## src/rtl/rv_ctl_pkg.sv

```systemverilog
// Shared constants, state and instruction-class types for the multicycle RISC-V controller.
// RV_CTL_ILLEGAL_EN adds the HALT state used when illegal instructions stop the core.
package rv_ctl_pkg;

  localparam logic       PC_PLUS4  = 1'b0;
  localparam logic       PC_ALU    = 1'b1;

  localparam logic [1:0] WB_MDR    = 2'd0;
  localparam logic [1:0] WB_ALUOUT = 2'd1;
  localparam logic [1:0] WB_PC     = 2'd2;

  localparam logic [1:0] IMM_J     = 2'd0;
  localparam logic [1:0] IMM_B     = 2'd1;
  localparam logic [1:0] IMM_S     = 2'd2;
  localparam logic [1:0] IMM_L     = 2'd3;

  localparam logic       ALUA_REG  = 1'b0;
  localparam logic       ALUA_PCC  = 1'b1;
  localparam logic       ALUB_REG  = 1'b0;
  localparam logic       ALUB_IMM  = 1'b1;

  localparam logic [3:0] ALU_ADD   = 4'd0;
  localparam logic [3:0] ALU_SUB   = 4'd1;
  localparam logic [3:0] ALU_SLL   = 4'd2;
  localparam logic [3:0] ALU_SLT   = 4'd3;
  localparam logic [3:0] ALU_SLTU  = 4'd4;
  localparam logic [3:0] ALU_XOR   = 4'd5;
  localparam logic [3:0] ALU_SRL   = 4'd6;
  localparam logic [3:0] ALU_SRA   = 4'd7;
  localparam logic [3:0] ALU_OR    = 4'd8;
  localparam logic [3:0] ALU_AND   = 4'd9;

  localparam logic [6:0] OP_LOAD   = 7'b0000011;
  localparam logic [6:0] OP_IMM    = 7'b0010011;
  localparam logic [6:0] OP_STORE  = 7'b0100011;
  localparam logic [6:0] OP_REG    = 7'b0110011;
  localparam logic [6:0] OP_BRANCH = 7'b1100011;
  localparam logic [6:0] OP_JALR   = 7'b1100111;
  localparam logic [6:0] OP_JAL    = 7'b1101111;

  localparam logic [2:0] F3_W      = 3'b010;

`ifdef RV_CTL_ILLEGAL_EN
  typedef enum logic [2:0] {FETCH, DECODE, EXEC, MEM, WB, HALT} state_t;
`else
  typedef enum logic [2:0] {FETCH, DECODE, EXEC, MEM, WB} state_t;
`endif

  typedef enum logic [2:0] {
    CLS_R, CLS_I, CLS_LW, CLS_SW, CLS_BR, CLS_JAL, CLS_JALR, CLS_ILL
  } cls_t;

  // alt is funct7[5]; it only changes the op for funct3 000 (SUB) and 101 (SRA)
  function automatic logic [3:0] alu_from_f3(input logic [2:0] f3, input logic alt);
    logic [3:0] op;
    case (f3)
      3'b000:  op = alt ? ALU_SUB : ALU_ADD;
      3'b001:  op = ALU_SLL;
      3'b010:  op = ALU_SLT;
      3'b011:  op = ALU_SLTU;
      3'b100:  op = ALU_XOR;
      3'b101:  op = alt ? ALU_SRA : ALU_SRL;
      3'b110:  op = ALU_OR;
      default: op = ALU_AND;
    endcase
    return op;
  endfunction

endpackage

```

## src/rtl/rv_ctl_if.sv

```systemverilog
// Control bundle between the controller (master) and the datapath (slave).
interface rv_ctl_if #(parameter int DPWIDTH = 32) ();

  logic [DPWIDTH-1:0] instr;
  logic               zero;
  logic               pcsourse;
  logic               pcwrite;
  logic               pccen;
  logic               irwrite;
  logic [1:0]         wbsel;
  logic               regwen;
  logic [1:0]         immsel;
  logic               asel;
  logic               bsel;
  logic [3:0]         alusel;
  logic               mdrwrite;
  logic               dmem_ren;
  logic               dmem_wen;
  logic               illegal;

  modport master (
    input  instr, zero,
    output pcsourse, pcwrite, pccen, irwrite, wbsel, regwen, immsel,
           asel, bsel, alusel, mdrwrite, dmem_ren, dmem_wen, illegal
  );

  modport slave (
    output instr, zero,
    input  pcsourse, pcwrite, pccen, irwrite, wbsel, regwen, immsel,
           asel, bsel, alusel, mdrwrite, dmem_ren, dmem_wen, illegal
  );

endinterface

```

## src/rtl/rv_ctl_dec.sv

```systemverilog
// Combinational instruction decoder: class, EXEC-step ALU op and immediate format, legality.
module rv_ctl_dec
  import rv_ctl_pkg::*;
#(
  parameter int DPWIDTH = 32
) (
  input  logic [DPWIDTH-1:0] instr,
  output cls_t               cls,
  output logic [3:0]         alu_op,
  output logic [1:0]         imm_op,
  output logic               legal,
  output logic               br_ne
);

  logic [6:0] opcode;
  logic [2:0] f3;
  logic       f7b5;
  logic       unused_bits;

  assign opcode      = instr[6:0];
  assign f3          = instr[14:12];
  assign f7b5        = instr[30];
  assign br_ne       = f3[0];
  assign unused_bits = ^{instr[DPWIDTH-1:31], instr[29:15], instr[11:7]};

  always_comb begin
    cls    = CLS_ILL;
    alu_op = ALU_ADD;
    imm_op = IMM_L;
    legal  = 1'b0;
    case (opcode)
      OP_REG: begin
        cls    = CLS_R;
        alu_op = alu_from_f3(f3, f7b5);
        legal  = 1'b1;
      end
      OP_IMM: begin
        cls    = CLS_I;
        alu_op = alu_from_f3(f3, 1'b0);
        // SRAI is rejected: the datapath shifts by the whole B operand, so the
        // funct7 bits inside the immediate would corrupt the shift amount
        legal  = !((f3 == 3'b101) && f7b5);
      end
      OP_LOAD: begin
        cls   = CLS_LW;
        legal = (f3 == F3_W);
      end
      OP_STORE: begin
        cls    = CLS_SW;
        imm_op = IMM_S;
        legal  = (f3 == F3_W);
      end
      OP_BRANCH: begin
        cls    = CLS_BR;
        alu_op = ALU_SUB;
        imm_op = IMM_B;
        legal  = (f3[2:1] == 2'b00);
      end
      OP_JAL: begin
        cls    = CLS_JAL;
        imm_op = IMM_J;
        legal  = 1'b1;
      end
      OP_JALR: begin
        cls   = CLS_JALR;
        legal = (f3 == 3'b000);
      end
      default: ;
    endcase
  end

endmodule

```

## src/rtl/rv_ctl.sv

```systemverilog
// Multicycle control FSM (FETCH/DECODE/EXEC/MEM/WB) driving every datapath enable and select.
// Define RV_CTL_ILLEGAL_EN to halt on illegal instructions; otherwise they retire as NOPs.
module rv_ctl
  import rv_ctl_pkg::*;
#(
  parameter int DPWIDTH = 32
) (
  input  logic      clk,
  input  logic      rst,
  rv_ctl_if.master  bus
);

  state_t     state, state_nxt;
  cls_t       cls;
  logic [3:0] alu_op;
  logic [1:0] imm_op;
  logic       legal;
  logic       br_ne;
  logic       taken;

  rv_ctl_dec #(.DPWIDTH(DPWIDTH)) u_dec (
    .instr  (bus.instr),
    .cls    (cls),
    .alu_op (alu_op),
    .imm_op (imm_op),
    .legal  (legal),
    .br_ne  (br_ne)
  );

  assign taken = br_ne ? ~bus.zero : bus.zero;

  always_ff @(posedge clk or posedge rst) begin
    if (rst) state <= FETCH;
    else     state <= state_nxt;
  end

  always_comb begin
    state_nxt    = state;
    bus.pcsourse = PC_PLUS4;
    bus.pcwrite  = 1'b0;
    bus.pccen    = 1'b0;
    bus.irwrite  = 1'b0;
    bus.wbsel    = WB_MDR;
    bus.regwen   = 1'b0;
    bus.immsel   = IMM_J;
    bus.asel     = ALUA_REG;
    bus.bsel     = ALUB_REG;
    bus.alusel   = ALU_ADD;
    bus.mdrwrite = 1'b0;
    bus.dmem_ren = 1'b0;
    bus.dmem_wen = 1'b0;
    bus.illegal  = 1'b0;

    case (state)
      FETCH: begin
        bus.irwrite = 1'b1;
        bus.pccen   = 1'b1;
        bus.pcwrite = 1'b1;
        state_nxt   = DECODE;
      end

      // Branch/JAL target is computed here and lands in aluout for EXEC
      DECODE: begin
        bus.asel   = ALUA_PCC;
        bus.bsel   = ALUB_IMM;
        bus.immsel = (cls == CLS_JAL) ? IMM_J : IMM_B;
        if (legal) begin
          state_nxt = EXEC;
        end else begin
`ifdef RV_CTL_ILLEGAL_EN
          state_nxt = HALT;
`else
          state_nxt = FETCH;
`endif
        end
      end

      EXEC: begin
        bus.alusel = alu_op;
        state_nxt  = FETCH;
        case (cls)
          CLS_R: state_nxt = WB;
          CLS_I, CLS_JALR: begin
            bus.bsel   = ALUB_IMM;
            bus.immsel = imm_op;
            state_nxt  = WB;
          end
          CLS_LW, CLS_SW: begin
            bus.bsel   = ALUB_IMM;
            bus.immsel = imm_op;
            state_nxt  = MEM;
          end
          CLS_BR: begin
            bus.pcwrite  = taken;
            bus.pcsourse = PC_ALU;
          end
          CLS_JAL: begin
            bus.alusel   = ALU_ADD;
            bus.regwen   = 1'b1;
            bus.wbsel    = WB_PC;
            bus.pcwrite  = 1'b1;
            bus.pcsourse = PC_ALU;
          end
          default: ;
        endcase
      end

      MEM: begin
        state_nxt = FETCH;
        if (cls == CLS_LW) begin
          bus.dmem_ren = 1'b1;
          bus.mdrwrite = 1'b1;
          state_nxt    = WB;
        end else if (cls == CLS_SW) begin
          bus.dmem_wen = 1'b1;
        end
      end

      // Link value is the PC before this edge, i.e. instruction address + 4
      WB: begin
        state_nxt = FETCH;
        case (cls)
          CLS_R, CLS_I: begin
            bus.regwen = 1'b1;
            bus.wbsel  = WB_ALUOUT;
          end
          CLS_LW: begin
            bus.regwen = 1'b1;
            bus.wbsel  = WB_MDR;
          end
          CLS_JALR: begin
            bus.regwen   = 1'b1;
            bus.wbsel    = WB_PC;
            bus.pcwrite  = 1'b1;
            bus.pcsourse = PC_ALU;
          end
          default: ;
        endcase
      end

`ifdef RV_CTL_ILLEGAL_EN
      HALT: begin
        bus.illegal = 1'b1;
        state_nxt   = HALT;
      end
`endif

      default: state_nxt = FETCH;
    endcase
  end

endmodule
```

## src/flat_wrapper.sv

```systemverilog
// flat-port wrapper written by rule: the top's interface ports become plain ports
module rv_ctl_flat import rv_ctl_pkg::*;
#(
  parameter int DPWIDTH = 32
)
  (clk, rst, bus_instr, bus_zero, bus_pcsourse, bus_pcwrite, bus_pccen, bus_irwrite, bus_wbsel, bus_regwen, bus_immsel, bus_asel, bus_bsel, bus_alusel, bus_mdrwrite, bus_dmem_ren, bus_dmem_wen, bus_illegal);
  rv_ctl_if #(.DPWIDTH(DPWIDTH)) bus_i ();
  input  logic clk;
  input  logic rst;
  input wire logic [$bits(bus_i.instr)-1:0] bus_instr;
  input wire logic [$bits(bus_i.zero)-1:0] bus_zero;
  output wire logic [$bits(bus_i.pcsourse)-1:0] bus_pcsourse;
  output wire logic [$bits(bus_i.pcwrite)-1:0] bus_pcwrite;
  output wire logic [$bits(bus_i.pccen)-1:0] bus_pccen;
  output wire logic [$bits(bus_i.irwrite)-1:0] bus_irwrite;
  output wire logic [$bits(bus_i.wbsel)-1:0] bus_wbsel;
  output wire logic [$bits(bus_i.regwen)-1:0] bus_regwen;
  output wire logic [$bits(bus_i.immsel)-1:0] bus_immsel;
  output wire logic [$bits(bus_i.asel)-1:0] bus_asel;
  output wire logic [$bits(bus_i.bsel)-1:0] bus_bsel;
  output wire logic [$bits(bus_i.alusel)-1:0] bus_alusel;
  output wire logic [$bits(bus_i.mdrwrite)-1:0] bus_mdrwrite;
  output wire logic [$bits(bus_i.dmem_ren)-1:0] bus_dmem_ren;
  output wire logic [$bits(bus_i.dmem_wen)-1:0] bus_dmem_wen;
  output wire logic [$bits(bus_i.illegal)-1:0] bus_illegal;
  assign bus_i.instr = bus_instr;
  assign bus_i.zero = bus_zero;
  assign bus_pcsourse = bus_i.pcsourse;
  assign bus_pcwrite = bus_i.pcwrite;
  assign bus_pccen = bus_i.pccen;
  assign bus_irwrite = bus_i.irwrite;
  assign bus_wbsel = bus_i.wbsel;
  assign bus_regwen = bus_i.regwen;
  assign bus_immsel = bus_i.immsel;
  assign bus_asel = bus_i.asel;
  assign bus_bsel = bus_i.bsel;
  assign bus_alusel = bus_i.alusel;
  assign bus_mdrwrite = bus_i.mdrwrite;
  assign bus_dmem_ren = bus_i.dmem_ren;
  assign bus_dmem_wen = bus_i.dmem_wen;
  assign bus_illegal = bus_i.illegal;
  rv_ctl #(.DPWIDTH(DPWIDTH)) u_core (.clk(clk), .rst(rst), .bus(bus_i));
endmodule
```

## config.mk

```make
export PLATFORM = asap7
export DESIGN_NAME = rv_ctl_flat
export DESIGN_NICKNAME = d
export VERILOG_FILES = /design/src/rtl/rv_ctl_pkg.sv /design/src/rtl/rv_ctl_if.sv /design/src/rtl/rv_ctl_dec.sv /design/src/rtl/rv_ctl.sv /design/src/flat_wrapper.sv
export SDC_FILE = /design/constraint.sdc
export NUM_CORES = 1
export LEC_CHECK = 0
export ABC_CLOCK_PERIOD_IN_PS = 726
export BUFFER_PORTS_ARGS = -buffer_cell BUFx4_ASAP7_75t_R
export CAP_MARGIN = 20
export CORE_ASPECT_RATIO = 1.25
export CORE_UTILIZATION = 44
export CORNER = WC
export DETAILED_ROUTE_END_ITERATION = 6
export PLACE_DENSITY = 0.84
export SLEW_MARGIN = 20
export SYNTH_ARGS = -nofsm -noshare
export SYNTH_HDL_FRONTEND = slang
export SYNTH_SLANG_ARGS = --single-unit
```

## constraint.sdc

```tcl
# times in ps, capacitances in fF
create_clock -name clk -period 726 [get_ports clk]
set_input_delay 217.8 -clock clk [delete_from_list [all_inputs] [get_ports clk]]
set_output_delay 217.8 -clock clk [all_outputs]
set_load 5 [all_outputs]
```

; ---- Yosys cells after proc, flatten, opt, wreduce, memory -nomap -nowiden
; Index checks and enable logic that the tools add are counted.
[totals]
reg_bits = 3
inputBits = 35
wordCells = 77
[classes]
eq_ne = 23
mux = 38
bitwise_logic = 1
n_reduce_logical = 14
[op_table]
columns = operator, count
row1 = case mux 4 bit (7 select lines), 2
row2 = == test 3 bit (second input constant), 7
row3 = == test 7 bit (second input constant), 3
row4 = case mux 3 bit (7 select lines), 1
row5 = == test 3 x 2 -> 1 bit (second input constant), 6
row6 = 2-to-1 mux 1 bit, 16
row7 = == test 7 x 6 -> 1 bit (second input constant), 2
row8 = case mux 2 bit (2 select lines), 3
row9 = case mux 3 bit (4 select lines), 1
row10 = case mux 4 bit (3 select lines), 1
row11 = OR reduction 2 bit, 5
row12 = == test 3 x 1 -> 1 bit (second input constant), 3
row13 = logical NOT 3 bit, 3
row14 = 2-to-1 mux 4 bit, 2
row15 = case mux 1 bit (2 select lines), 4
row16 = OR reduction 4 bit, 2
row17 = == test 7 x 2 -> 1 bit (second input constant), 1
row18 = == test 7 x 5 -> 1 bit (second input constant), 1
row19 = 2-to-1 mux 2 bit, 3
row20 = case mux 2 bit (3 select lines), 1
row21 = case mux 3 bit (2 select lines), 1
row22 = case mux 1 bit (5 select lines), 1
row23 = 2-to-1 mux 3 bit, 1
row24 = case mux 1 bit (3 select lines), 1
row25 = 5 further kinds, 5

; ---- Depth between registers and ports, before layout
; Gate-level depths: netlist of the first run.
[depth]
word_depth = 6
depth_mapped = 7
depth_no_buf = 4

; ---- Modules after synthesis
; From an unflattened synthesis of the first run, not the netlist that was laid out.
[unflattened]
hier_cells = 107
area_unflattened_um2 = 10.323
[modules_own_cells]
columns = mod, instances, cells_per_inst, area_per_inst_um2
row1 = rv_ctl, 1, 61, 6.167
row2 = rv_ctl_dec, 1, 46, 4.155

; ---- Worst setup path after synthesis of the first run
; OpenSTA, ideal clock, no wires.
[synth_path]
path_type = input to output
from = input port bus_instr[0]
to = output port bus_mdrwrite
arrival_ps = 478.7
t_required_ps = 508.2
path_slack_ps = 29.5
path_stages = 5
path_buffers = 1
path_cell_list = AND2x2 AND3x2 AND4x1 AND3x2 BUFx2
[synth_between]
elab_chain_len = 5
elab_cells_between_ends = 11
[synth_rtl]
columns = element, line
row1 = start: declaration, flat_wrapper.sv:10  ; input wire logic [$bits(bus_i.instr)-1:0] bus_instr;
row2 = "== test 7 bit, or another cell as far along", rv_ctl_dec.sv:31  ; case (opcode)
row3 = case mux 3 bit (7 select lines) *, rv_ctl_dec.sv:31
row4 = == test 3 x 2 -> 1 bit *, rv_ctl.sv:110  ; if (cls == CLS_LW) begin
row5 = 2-to-1 mux 1 bit * (2 in series), --
row6 = end: declaration, flat_wrapper.sv:22  ; output wire logic [$bits(bus_i.mdrwrite)-1:0] bus_mdrwrite;
; Mark *: on every way between the ends. The rest lies on a longest branch, timed or not.

; ---- Worst setup path after layout of the first run
[layout_path]
from = input port bus_instr[1]
to = output port bus_pcwrite
[layout_between]
elab_chain_len = 5
elab_cells_between_ends = 14
[layout_rtl]
columns = element, line
row1 = "== test 7 bit, or another cell as far along", rv_ctl_dec.sv:31
row2 = case mux 3 bit (7 select lines) *, rv_ctl_dec.sv:31
row3 = "== test 3 bit, on equally long branches", "rv_ctl.sv:81, rv_ctl.sv:122"
row4 = case mux 1 bit (2 select lines) or 2-to-1 mux 1 bit (tied branches), "rv_ctl.sv:81, rv_ctl.sv:122"
row5 = case mux 1 bit (3 select lines) *, rv_ctl.sv:54  ; case (state)
row6 = end: declaration, flat_wrapper.sv:13  ; output wire logic [$bits(bus_i.pcwrite)-1:0] bus_pcwrite;
; Marked as above.

==> results of run 1 <==
[synth_stat cells (2+ instances only)]
master,number,area [µm²]
AND4x1,4,0.408
NAND2x1,4,0.350
OR2x2,3,0.262
OA211x2,2,0.233
BUFx2,8,0.583
INVx1,10,0.437
AND3x2,3,0.306
NOR2x1,2,0.175
AO21x1,8,0.700
AND3x1,9,0.787
OA21x2,4,0.408
AND5x2,2,0.583
BUFx3,3,0.262
BUFx12f,2,0.525
DFFASRHQNx1,3,1.14
AO32x1,4,0.467
AND4x2,2,0.233
AND2x2,9,0.787
AND5x1,2,0.233
OR3x1,4,0.350
[per-layer routing]
metal | GRT usage (%) | share of wire, % | vias to the layer above
M3 | 13.4 | 53 | 52
M5 | 2.56 | 5.2 | 0
M7 | 0 | 0 | -
M6 | 0 | 0 | 0
M2 | 10.3 | 33 | 523
M1 | - | - | 404
M4 | 2.49 | 7.3 | 20
[area by class of cell]
type / count / area, µm²
multi-input combinational: 72 / 7.86
tie: 4 / 0.175
clock buffer: 4 / 0.292
timing repair buffer: 34 / 3.46
sequential: 3 / 1.14
tap: 40 / 1.17
inverter: 11 / 0.583
fill: 148 / 9.24
[report_power, final]
group,switching (W),internal (W)
sequential,0.000000690,0.00000333
clock,0.00000192,0.00000427
combinational,0.0000107,0.00000902
total,0.0000133,0.0000166
[worst paths after layout]
check | end | slack [ps] | cells past startpoint
hold reg to reg | u_core.state[0]$_DFF_PP0_ | 161 | 2
hold / removal | u_core.state[0]$_DFF_PP0_ | 161 | 2
min in group asynchronous | u_core.state[1]$_DFF_PP0_ | 188 | 2
max in group asynchronous | u_core.state[2]$_DFF_PP0_ | 524 | 2
setup / recovery | bus_pcwrite | 9 | 6
setup reg to reg | u_core.state[1]$_DFF_PP0_ | 410 | 4
[cell usage in the layout, fill, tap and decap left out, types with 2 or more instances in the layout]
cell,instances
AO32x1,4
AO21x1,8
AND2x2,9
AND5x2,2
AND3x2,3
OR3x1,4
NOR2x1,2
AND4x1,4
INVx1,10
OA21x2,4
OA211x2,2
AND4x2,2
BUFx2,6
BUFx4,31
OR2x2,3
AND3x1,9
NAND2x1,4
AND5x1,2
DFFASRHQNx1,3
TIEHIx1,3
[worst reg2reg max path, stage delays in order, from the launching register on]
cell         delay, ps
DFFASRHQNx1        113
INVx1               34
AND3x1              62
AND4x1              52
OR3x1               26
[per-stage QoR]
step,utilization (%),hold WS (ps),setup WS (ps),instance area (µm²)
after detailed placement,60.1,162,9.49,14.4
after global routing,61.3,165,4.93,14.7
after floorplan,-,178,29.5,11.1
after CTS,61.3,162,9.33,14.7
final,61.3,161,9.05,14.7
after global placement,60.1,160,10.8,14.4
[cell families after synthesis]
| kind of cell | Yosys count | synth area share, % |
|---|---|---|
| and+or+nand+nor | 48 | 46.2 |
| buffers and inverters | 24 | 17.7 |
| AOI/OAI and AO/OA | 22 | 21.9 |
| DFF | 3 | 10.3 |
| xor gates and xnor gates | 2 | 3.04 |
| other | 2 | 0.793 |
==> impl_results.md, run 1 <==
- H-tree Lvls: 1
- Total GRT Usage: between 5 and 6%
- Row cnt: 20
- Crit-path max cell delay: 54 ps
- Asr flop ratio synth: 100%
- M3 WL: about 120 µm
- Die Footprint: roughly 50 µm²
- Hpwl dp: ~200 µm
- Final ANT Viol Nets: 0
- Worst Path Required: approximately 510 ps
- Top flop regs: u_core.state x3
- Chip width: 6.48 µm
- Most used DFF post-synth: DFFASRHQNx1
- WP buf/inv: 2
- Ports: 54
- DRT Pass-1 Iters: 2
- Worst IR Drop VDD: around 0.0015 V
- Longest Clk Path Bufs: 2
- DRT Wirelength: 232 µm
- Number of global-route vias before repair: roughly 970
- Clk sinks: 3
- M2 wire length: roughly 77 µm
- Largest register FFs: 3
- Count of input and output buffers: 31
- Max-Cap Viols: 0
- Clk_skew: approximately 2.2 ps
- Remaining global-route overflow: 0
- Starting Density: between 40 and 50%
- Core area: approximately 24 µm²
- Die height: between 7 and 8 µm
- Final nets: approximately 160
- CTS tree: done
- Hold Startpoint: u_core.state[1]$_DFF_PP0_
- CP Launch Type: primary input
- Number of hold violations in the final report: 0
- RSZ-0062 raised after global routing: false
- Area Growth Syn to Fin: 32.9%
- RR Startpoint: u_core.state[0]$_DFF_PP0_
- Seq cells post-synth: 3
- Dpl cells: 164
- Actual slew at the worst max-slew pin: around 76 ps
- Worst path slowest cell: AND5x2
- TritonCTS Buffers: 3
- Placer Congestion: 0.465
- Max-slew headroom: between 70 and 80%
- Power Total: roughly 0.000030 W
- Setup TNS: 0 ps
- Status: complete, no violations
- Biggest register: u_core.state
- Crit end category: output port
- M4 WL: around 17 µm
- Pwr dens: between 2000 and 2500 mW/mm²
- Crit share post-route: roughly 99%
- Initial DRC count: 15
- CTS Hold Bufs: 0
- Synth Instances: between 100 and 150
- Crit Path Class: in2out
- Delay-heaviest family, CP: simple AND/OR/NAND/NOR gates
- Vias per cell: between 5 and 6
- Ant diodes: 0
- Pins Over Slew Limit: 0
- DR WL/cell: ~1.4 µm
- Crit-path cells: BUFx4 -> AND3x4 -> AND5x2 -> OR3x1 -> AO221x2 -> BUFx4
- Top cell by count, worst path: BUFx4
- Drt drc: 0
- Clock latency on the worst-skew pair: roughly 50 ps
- Crit path time final: between 700 and 800 ps
- Share of cells above drive strength 1: a little over half
- Crit path DAT: 499 ps
- Post-CTS setup buffer count: 0
- CTS resizes: 0
- LEAKAGE: about 210 nW
- CTS clk-pin slew, worst paths: around 15 ps
- Largest fanout on the critical path: 6
- Post-Synthesis Cell Area: between 10 and 15 µm²
- Root Buffer: BUFx2
- Mean post-synth cell area: ~0.11 µm²
- Layout Cells excl Fill: ~170
- First-pass GRT wire length: between 300 and 400 µm
- HP Class: reg2reg
- Ys Warns: 1
- Critical path origin: bus_instr[1]
- Synth unique cells: 33
- Sequential area share after synthesis: 10.3%
- Via count: 999
- Largest net degree at the start of global routing: 12
- FMAX: ~1400 MHz
- Setup-failing EPs final: 0
(Power assumes the default switching activity.)
==> run 2, diff against run 1 <==
==> constraint.sdc (replaced) <==
# times in ps, capacitances in fF
create_clock -name clk -period 726 [get_ports clk]
set_input_delay 217.8 -clock clk [delete_from_list [all_inputs] [get_ports clk]]
set_output_delay 217.8 -clock clk [all_outputs]
set_load 1 [all_outputs]
==> impl_results.md, run 2 (same netlist as run 1, synthesis figures left out) <==
- Worst Path Required: 508 ps (about the same)
- Post-Place Cell Area: 14.2 µm² (-1.0%)
- Power Total: 0.0000254 W (-16%)
- Longest Clk Path Bufs: 2 (unchanged)
- Crit end category: output port
- Remaining global-route overflow: 0 (unchanged)
- Max-slew headroom: 75.4% (-0.96 points)
- Crit-path cells: BUFx4 -> AND3x4 -> AND5x2 -> OR3x1 -> AO221x2 -> BUFx4
- Hpwl dp: 204 µm (+0.69%)
- Number of global-route vias before repair: 965 (unchanged)
- Setup-failing EPs final: 0 (unchanged)
- Actual slew at the worst max-slew pin: 78.8 ps (+3.07 ps)
- Crit path DAT: 492 ps (-7 ps)
- FMAX: 1410 MHz (+1.0%)
- Root Buffer: BUFx2
- Die height: 7.60 µm (unchanged)
- Drt drc: 0 (unchanged)
- Area Growth Syn to Fin: 31.6%
- First-pass GRT wire length: 386 µm (+1.0%)
- Final ANT Viol Nets: 0 (unchanged)
- Setup TNS: 0 ps (unchanged)
- Commonest cells after routing, fill and taps aside: BUFx4 (31), INVx1 (10), AND2x2 (9), AND3x1 (9), AO21x1 (8)
- Finished Cell Area: 14.5 µm² (-0.99%)
- WP buf/inv: 2 (unchanged)
- Clock latency on the worst-skew pair: 49 ps (about the same)
- Worst path slowest cell: AND5x2
- Top flop regs: u_core.state x3
- H-tree Lvls: 1 (unchanged)
- Pwr dens: 1750 mW/mm² (-15%)
- Largest fanout on the critical path: 6 (unchanged)
- Status: complete, no violations
- Chip width: 6.48 µm (unchanged)
- CTS resizes: 0 (unchanged)
- Clk sinks: 3 (unchanged)
- Ports: 54 (unchanged)
- Biggest register: u_core.state
- Placer Congestion: 0.466 (+0.30%)
- Via count: 1019 (+2.0%)
- Clk_skew: 1.74 ps (-0.485 ps)
- DR WL/cell: 1.41 µm (+1.9%)
- Total GRT Usage: 5.93% (about the same)
- Pins Over Slew Limit: 0 (unchanged)
- Delay-heaviest family, CP: simple AND/OR/NAND/NOR gates
- Share of cells above drive strength 1: 54.3% (-0.36 points)
- TritonCTS Buffers: 3 (unchanged)
- Worst IR Drop VDD: 0.00178 V (+22%)
- Largest register FFs: 3 (unchanged)
- Count of input and output buffers: 31 (unchanged)
- LEAKAGE: 210 nW (-1.3%)
- Vias per cell: 6.10 (+2.6%)
- DRT Pass-1 Iters: 1 (-1)
- Crit share post-route: 97.8% (-1.0 points)
- CP Launch Type: primary input
- Crit path time final: 710 ps (-7.25 ps)
- Ant diodes: 0 (unchanged)
- Final nets: 163 (-0.61%)
- Top cell by count, worst path: BUFx4
- CTS Hold Bufs: 0 (unchanged)
- CTS clk-pin slew, worst paths: 14 ps (about the same)
- Largest net degree at the start of global routing: 12 (unchanged)
- DRT Wirelength: 235 µm (+1.3%)
- Starting Density: 46.2% (unchanged)
- Number of hold violations in the final report: 0 (unchanged)
- Initial DRC count: 0 (-15)
- Crit-path max cell delay: 54 ps (about the same)
- Die Footprint: 49.2 µm² (unchanged)
- Commonest non-fill, non-tap cell in the layout: BUFx4
- Row cnt: 20 (unchanged)
- Core area: 23.9 µm² (unchanged)
- RSZ-0062 raised after global routing: false
- Post-CTS setup buffer count: 0 (unchanged)
- Crit Path Class: in2out
- CTS tree: done
- Max-Cap Viols: 0 (unchanged)
- HP Class: reg2reg
run 2: worst reg2reg max path: cells and delay by family, from the launching register on:
kind | cells | stage delay (ps)
buffers and inverters | 1 | 34
and+or+nand+nor | 3 | 140
DFF | 1 | 114
run 2: path summary, 6_finish.rpt:
check / start / end / slack, ps / cells after the start
worst max-delay path: bus_instr[1] / bus_pcwrite / 16 / 6
worst min-delay path: u_core.state[1]$_DFF_PP0_ / u_core.state[0]$_DFF_PP0_ / 161 / 2
worst max register to register: u_core.state[0]$_DFF_PP0_ / u_core.state[1]$_DFF_PP0_ / 406 / 4
worst min register to register: u_core.state[1]$_DFF_PP0_ / u_core.state[0]$_DFF_PP0_ / 161 / 2
max in group asynchronous: rst / u_core.state[0]$_DFF_PP0_ / 524 / 2
min in group asynchronous: rst / u_core.state[0]$_DFF_PP0_ / 188 / 2
run 2: final cells by class:
class	instances	area (µm²)
tie	4	0.175
inverter	11	0.583
clock buffer	4	0.292
timing repair buffer	33	3.31
multi-input combinational	72	7.86
tap	40	1.17
sequential	3	1.14
fill	140	9.39
run 2: power by group:
group	internal, W	total [W]	leakage [nW]	switching (W)
Combinational	0.00000880	0.0000152	200	0.00000625
Sequential	0.00000333	0.00000405	6.22	0.000000714
Clock	0.00000427	0.00000606	3.77	0.00000179
Total	0.0000164	0.0000254	210	0.00000875
run 2: routing by layer:
| metal | vias up | GRT usage, % | part of all wire (%) | routed length [µm] |
|---|---|---|---|---|
| M1 | 403 | - | - | - |
| M2 | 524 | 10.5 | 33 | 77 |
| M4 | 20 | 2.66 | 9.4 | 22 |
| M6 | 0 | 0 | 0 | 0 |
| M7 | - | 0 | 0 | 0 |
| M3 | 72 | 13.4 | 52 | 123 |
| M5 | 0 | 2.14 | 4.7 | 11 |
run 2: stage by stage:
stage / hold WS (ps) / util, % / setup WS, ps / cells
detailed placement: 164 / 59.5 / 17.0 / 163
CTS: 162 / 60.7 / 16.8 / 167
finish: 161 / 60.7 / 16.3 / 167
global route: 163 / 60.7 / 11.4 / 167
global placement: 161 / 59.5 / 18.7 / 163
floorplan: 176 / - / 68.4 / 103
==> run 3, diff against run 2 <==
--- a/config.mk
+++ b/config.mk
@@ -11,7 +11,9 @@
 export CORE_ASPECT_RATIO = 1.25
 export CORE_UTILIZATION = 44
 export CORNER = WC
+export CTS_BUF_LIST = BUFx4_ASAP7_75t_R BUFx8_ASAP7_75t_R BUFx16f_ASAP7_75t_R
 export DETAILED_ROUTE_END_ITERATION = 6
+export GPL_TIMING_DRIVEN = 0
 export PLACE_DENSITY = 0.84
 export SLEW_MARGIN = 20
 export SYNTH_ARGS = -nofsm -noshare
==> impl_results.md, run 3 (same netlist as run 1, synthesis figures left out) <==
- FMAX: 1390 MHz (-1.2%)
- Chip width: 6.48 µm (unchanged)
- Drt drc: 0 (unchanged)
- Delay-heaviest family, CP: simple AND/OR/NAND/NOR gates
- Crit Path Class: in2out
- NetSw: 0.00000952 W (+8.8%)
- Worst path slowest cell: AND4x1
- Actual slew at the worst max-slew pin: 82.1 ps (+3.26 ps)
- Clk_skew: 0.929 ps (-0.807 ps)
- Comb pwr share: 57.2% (-2.9 points)
- Die Footprint: 49.2 µm² (unchanged)
- Root Buffer: BUFx4
- Initial DRC count: 22 (+22)
- Commonest cells after routing, fill and taps aside: BUFx4 (33), INVx1 (9), AND2x2 (9), BUFx2 (9), AND3x1 (9)
- Remaining global-route overflow: 0 (unchanged)
- Largest net degree at the start of global routing: 11 (-1)
- CTS tree: done
- Crit share post-route: 99.0% (+1.2 points)
- Area Growth Syn to Fin: 43.6%
- Die height: 7.60 µm (unchanged)
- DR WL/cell: 1.37 µm (-2.4%)
- Share of cells above drive strength 1: 58.4% (+4.1 points)
- RSZ-0062 raised after global routing: false
- Total GRT Usage: 6.14% (+0.21 points)
- Power Total: 0.0000316 W (+25%)
- Flop-to-flop setup slack: 392 ps (-14 ps)
- Crit-path cells: BUFx4 -> NOR2x2 -> AND3x4 -> AND4x1 -> AND3x2 -> BUFx2 -> BUFx4
- Final ANT Viol Nets: 0 (unchanged)
- Longest Clk Path Bufs: 2 (unchanged)
- Number of global-route vias before repair: 1016 (+5.3%)
- Max-slew headroom: 74.3% (-1.0 points)
- HP Class: in2async
- M3 WL: 132 µm (+7.3%)
- FF-to-FF path depth: 5 (+1)
- Pins Over Slew Limit: 0 (unchanged)
- CTS clk-pin slew, worst paths: 15 ps (about the same)
- Worst IR Drop VDD: 0.00133 V (-26%)
- Ports: 54 (unchanged)
- RR Startpoint: u_core.state[1]$_DFF_PP0_
- CTS Hold Bufs: 0 (unchanged)
- Crit-path max cell delay: 56 ps (+2 ps)
- First-pass GRT wire length: 404 µm (+4.7%)
- Core area: 23.9 µm² (unchanged)
- Crit path DAT: 501 ps (+9 ps)
- DRT Pass-1 Iters: 3 (+2)
- Largest fanout on the critical path: 7 (+1)
- Setup-failing EPs final: 0 (unchanged)
- Via count: 1029 (+0.98%)
- Starting Density: 46.2% (unchanged)
- Row cnt: 20 (unchanged)
- Status: complete, no violations
- CP Launch Type: primary input
- Fillers: 147 (+5.0%)
- Int Power: 0.0000219 W (+33%)
- DRT Wirelength: 243 µm (+3.4%)
- Terminus of the critical flop-to-flop path: u_core.state[2]$_DFF_PP0_
- Hpwl dp: 211 µm (+3.4%)
- Largest register FFs: 3 (unchanged)
- M4 WL: 23 µm (+4.5%)
- Commonest non-fill, non-tap cell in the layout: BUFx4
- Top flop regs: u_core.state x3
- Count of input and output buffers: 29 (-6.5%)
- Min Hold Slack: 175 ps (+14.0 ps)
- Sw Share: 30.1% (-4.4 points)
- WP buf/inv: 3 (+1)
- Final nets: 173 (+6.1%)
- Pwr dens: 2000 mW/mm² (+14%)
- Clk sinks: 3 (unchanged)
- Vias per cell: 5.81 (-4.7%)
- LEAKAGE: 241 nW (+15%)
- Crit end category: output port
- Max-Cap Viols: 0 (unchanged)
- TritonCTS Buffers: 3 (unchanged)
- Setup TNS: 0 ps (unchanged)
- M2 wire length: 77 µm (unchanged)
- Sequential Power Share: 12.8% (-3.2 points)
- Clock power frac: 30.1% (+6.2 points)
- Placer Congestion: 0.463 (-0.75%)
- Biggest register: u_core.state
- Top cell by count, worst path: BUFx4
- Number of hold violations in the final report: 0 (unchanged)
- Crit path time final: 719 ps (+8.80 ps)
- H-tree Lvls: 1 (unchanged)
- Clock latency on the worst-skew pair: 62 ps (+13 ps)
- Worst Path Required: 508 ps (about the same)
- Ant diodes: 0 (unchanged)
## run 3: cell count changes in the layout (fill, tap and decap cells not counted), sizes merged
cell  before  now
BUF       37   47
## run 3: layout make-up
| class | instances | area (µm²) | area share, % |
|---|---|---|---|
| Sequential cell | 3 | 1.14 | 7.18 |
| Multi-Input combinational cell | 72 | 7.96 | 50.2 |
| Inverter | 11 | 0.598 | 3.77 |
| Buffer | 13 | 1.37 | 8.65 |
| Tie cell | 4 | 0.175 | 1.10 |
| Clock buffer | 4 | 0.408 | 2.58 |
| Timing Repair Buffer | 30 | 3.03 | 19.1 |
| Tap cell | 40 | 1.17 | 7.36 |
## run 3: routing by layer
layer  global-route usage, %  share of wire, %  up-vias
M4                      2.91               9.5       20
M3                      14.7                54       64
M1                         -                 -      422
M6                         0                 0        0
M5                      1.45               4.1        0
M7                         0                 0        -
M2                      10.4                32      523
## run 3: power groups by stage
stage                clock (W)  sequential (W)  combinational [W]
CTS                 0.00000959      0.00000405          0.0000181
finish              0.00000952      0.00000403          0.0000181
floorplan                    0      0.00000395          0.0000106
detailed placement           0      0.00000410          0.0000180
global placement             0      0.00000409          0.0000178
global route        0.00000992      0.00000410          0.0000188
## run 3: how the worst max path moves through the flow
stage | start | endpoint | slack [ps] | depth (start not counted)
floorplan | bus_instr[0] | bus_mdrwrite | 68 | 5
global placement | bus_instr[6] | bus_mdrwrite | -7 | 7
detailed placement | bus_instr[6] | bus_mdrwrite | -8 | 7
CTS | bus_instr[6] | bus_mdrwrite | 2 | 7
global route | bus_instr[3] | bus_mdrwrite | 1 | 7
finish | bus_instr[3] | bus_mdrwrite | 7 | 7
## run 3: timing repair
action / in CTS / in global routing
setup buffers: 1 / 0
setup endpoints to repair: 2 / 2
resized for setup: 1 / 1
pin swaps: 0 / 2
## run 3: metrics by stage
step,utilization (%),instance area (µm²),setup slack [ps],instances
after global placement,63.8,15.3,-7.03,172
after CTS,66.2,15.8,2.39,177
after floorplan,-,11.1,68.4,103
after global routing,66.3,15.8,1.01,177
after detailed placement,63.8,15.3,-7.70,172
final,66.3,15.8,7.50,177
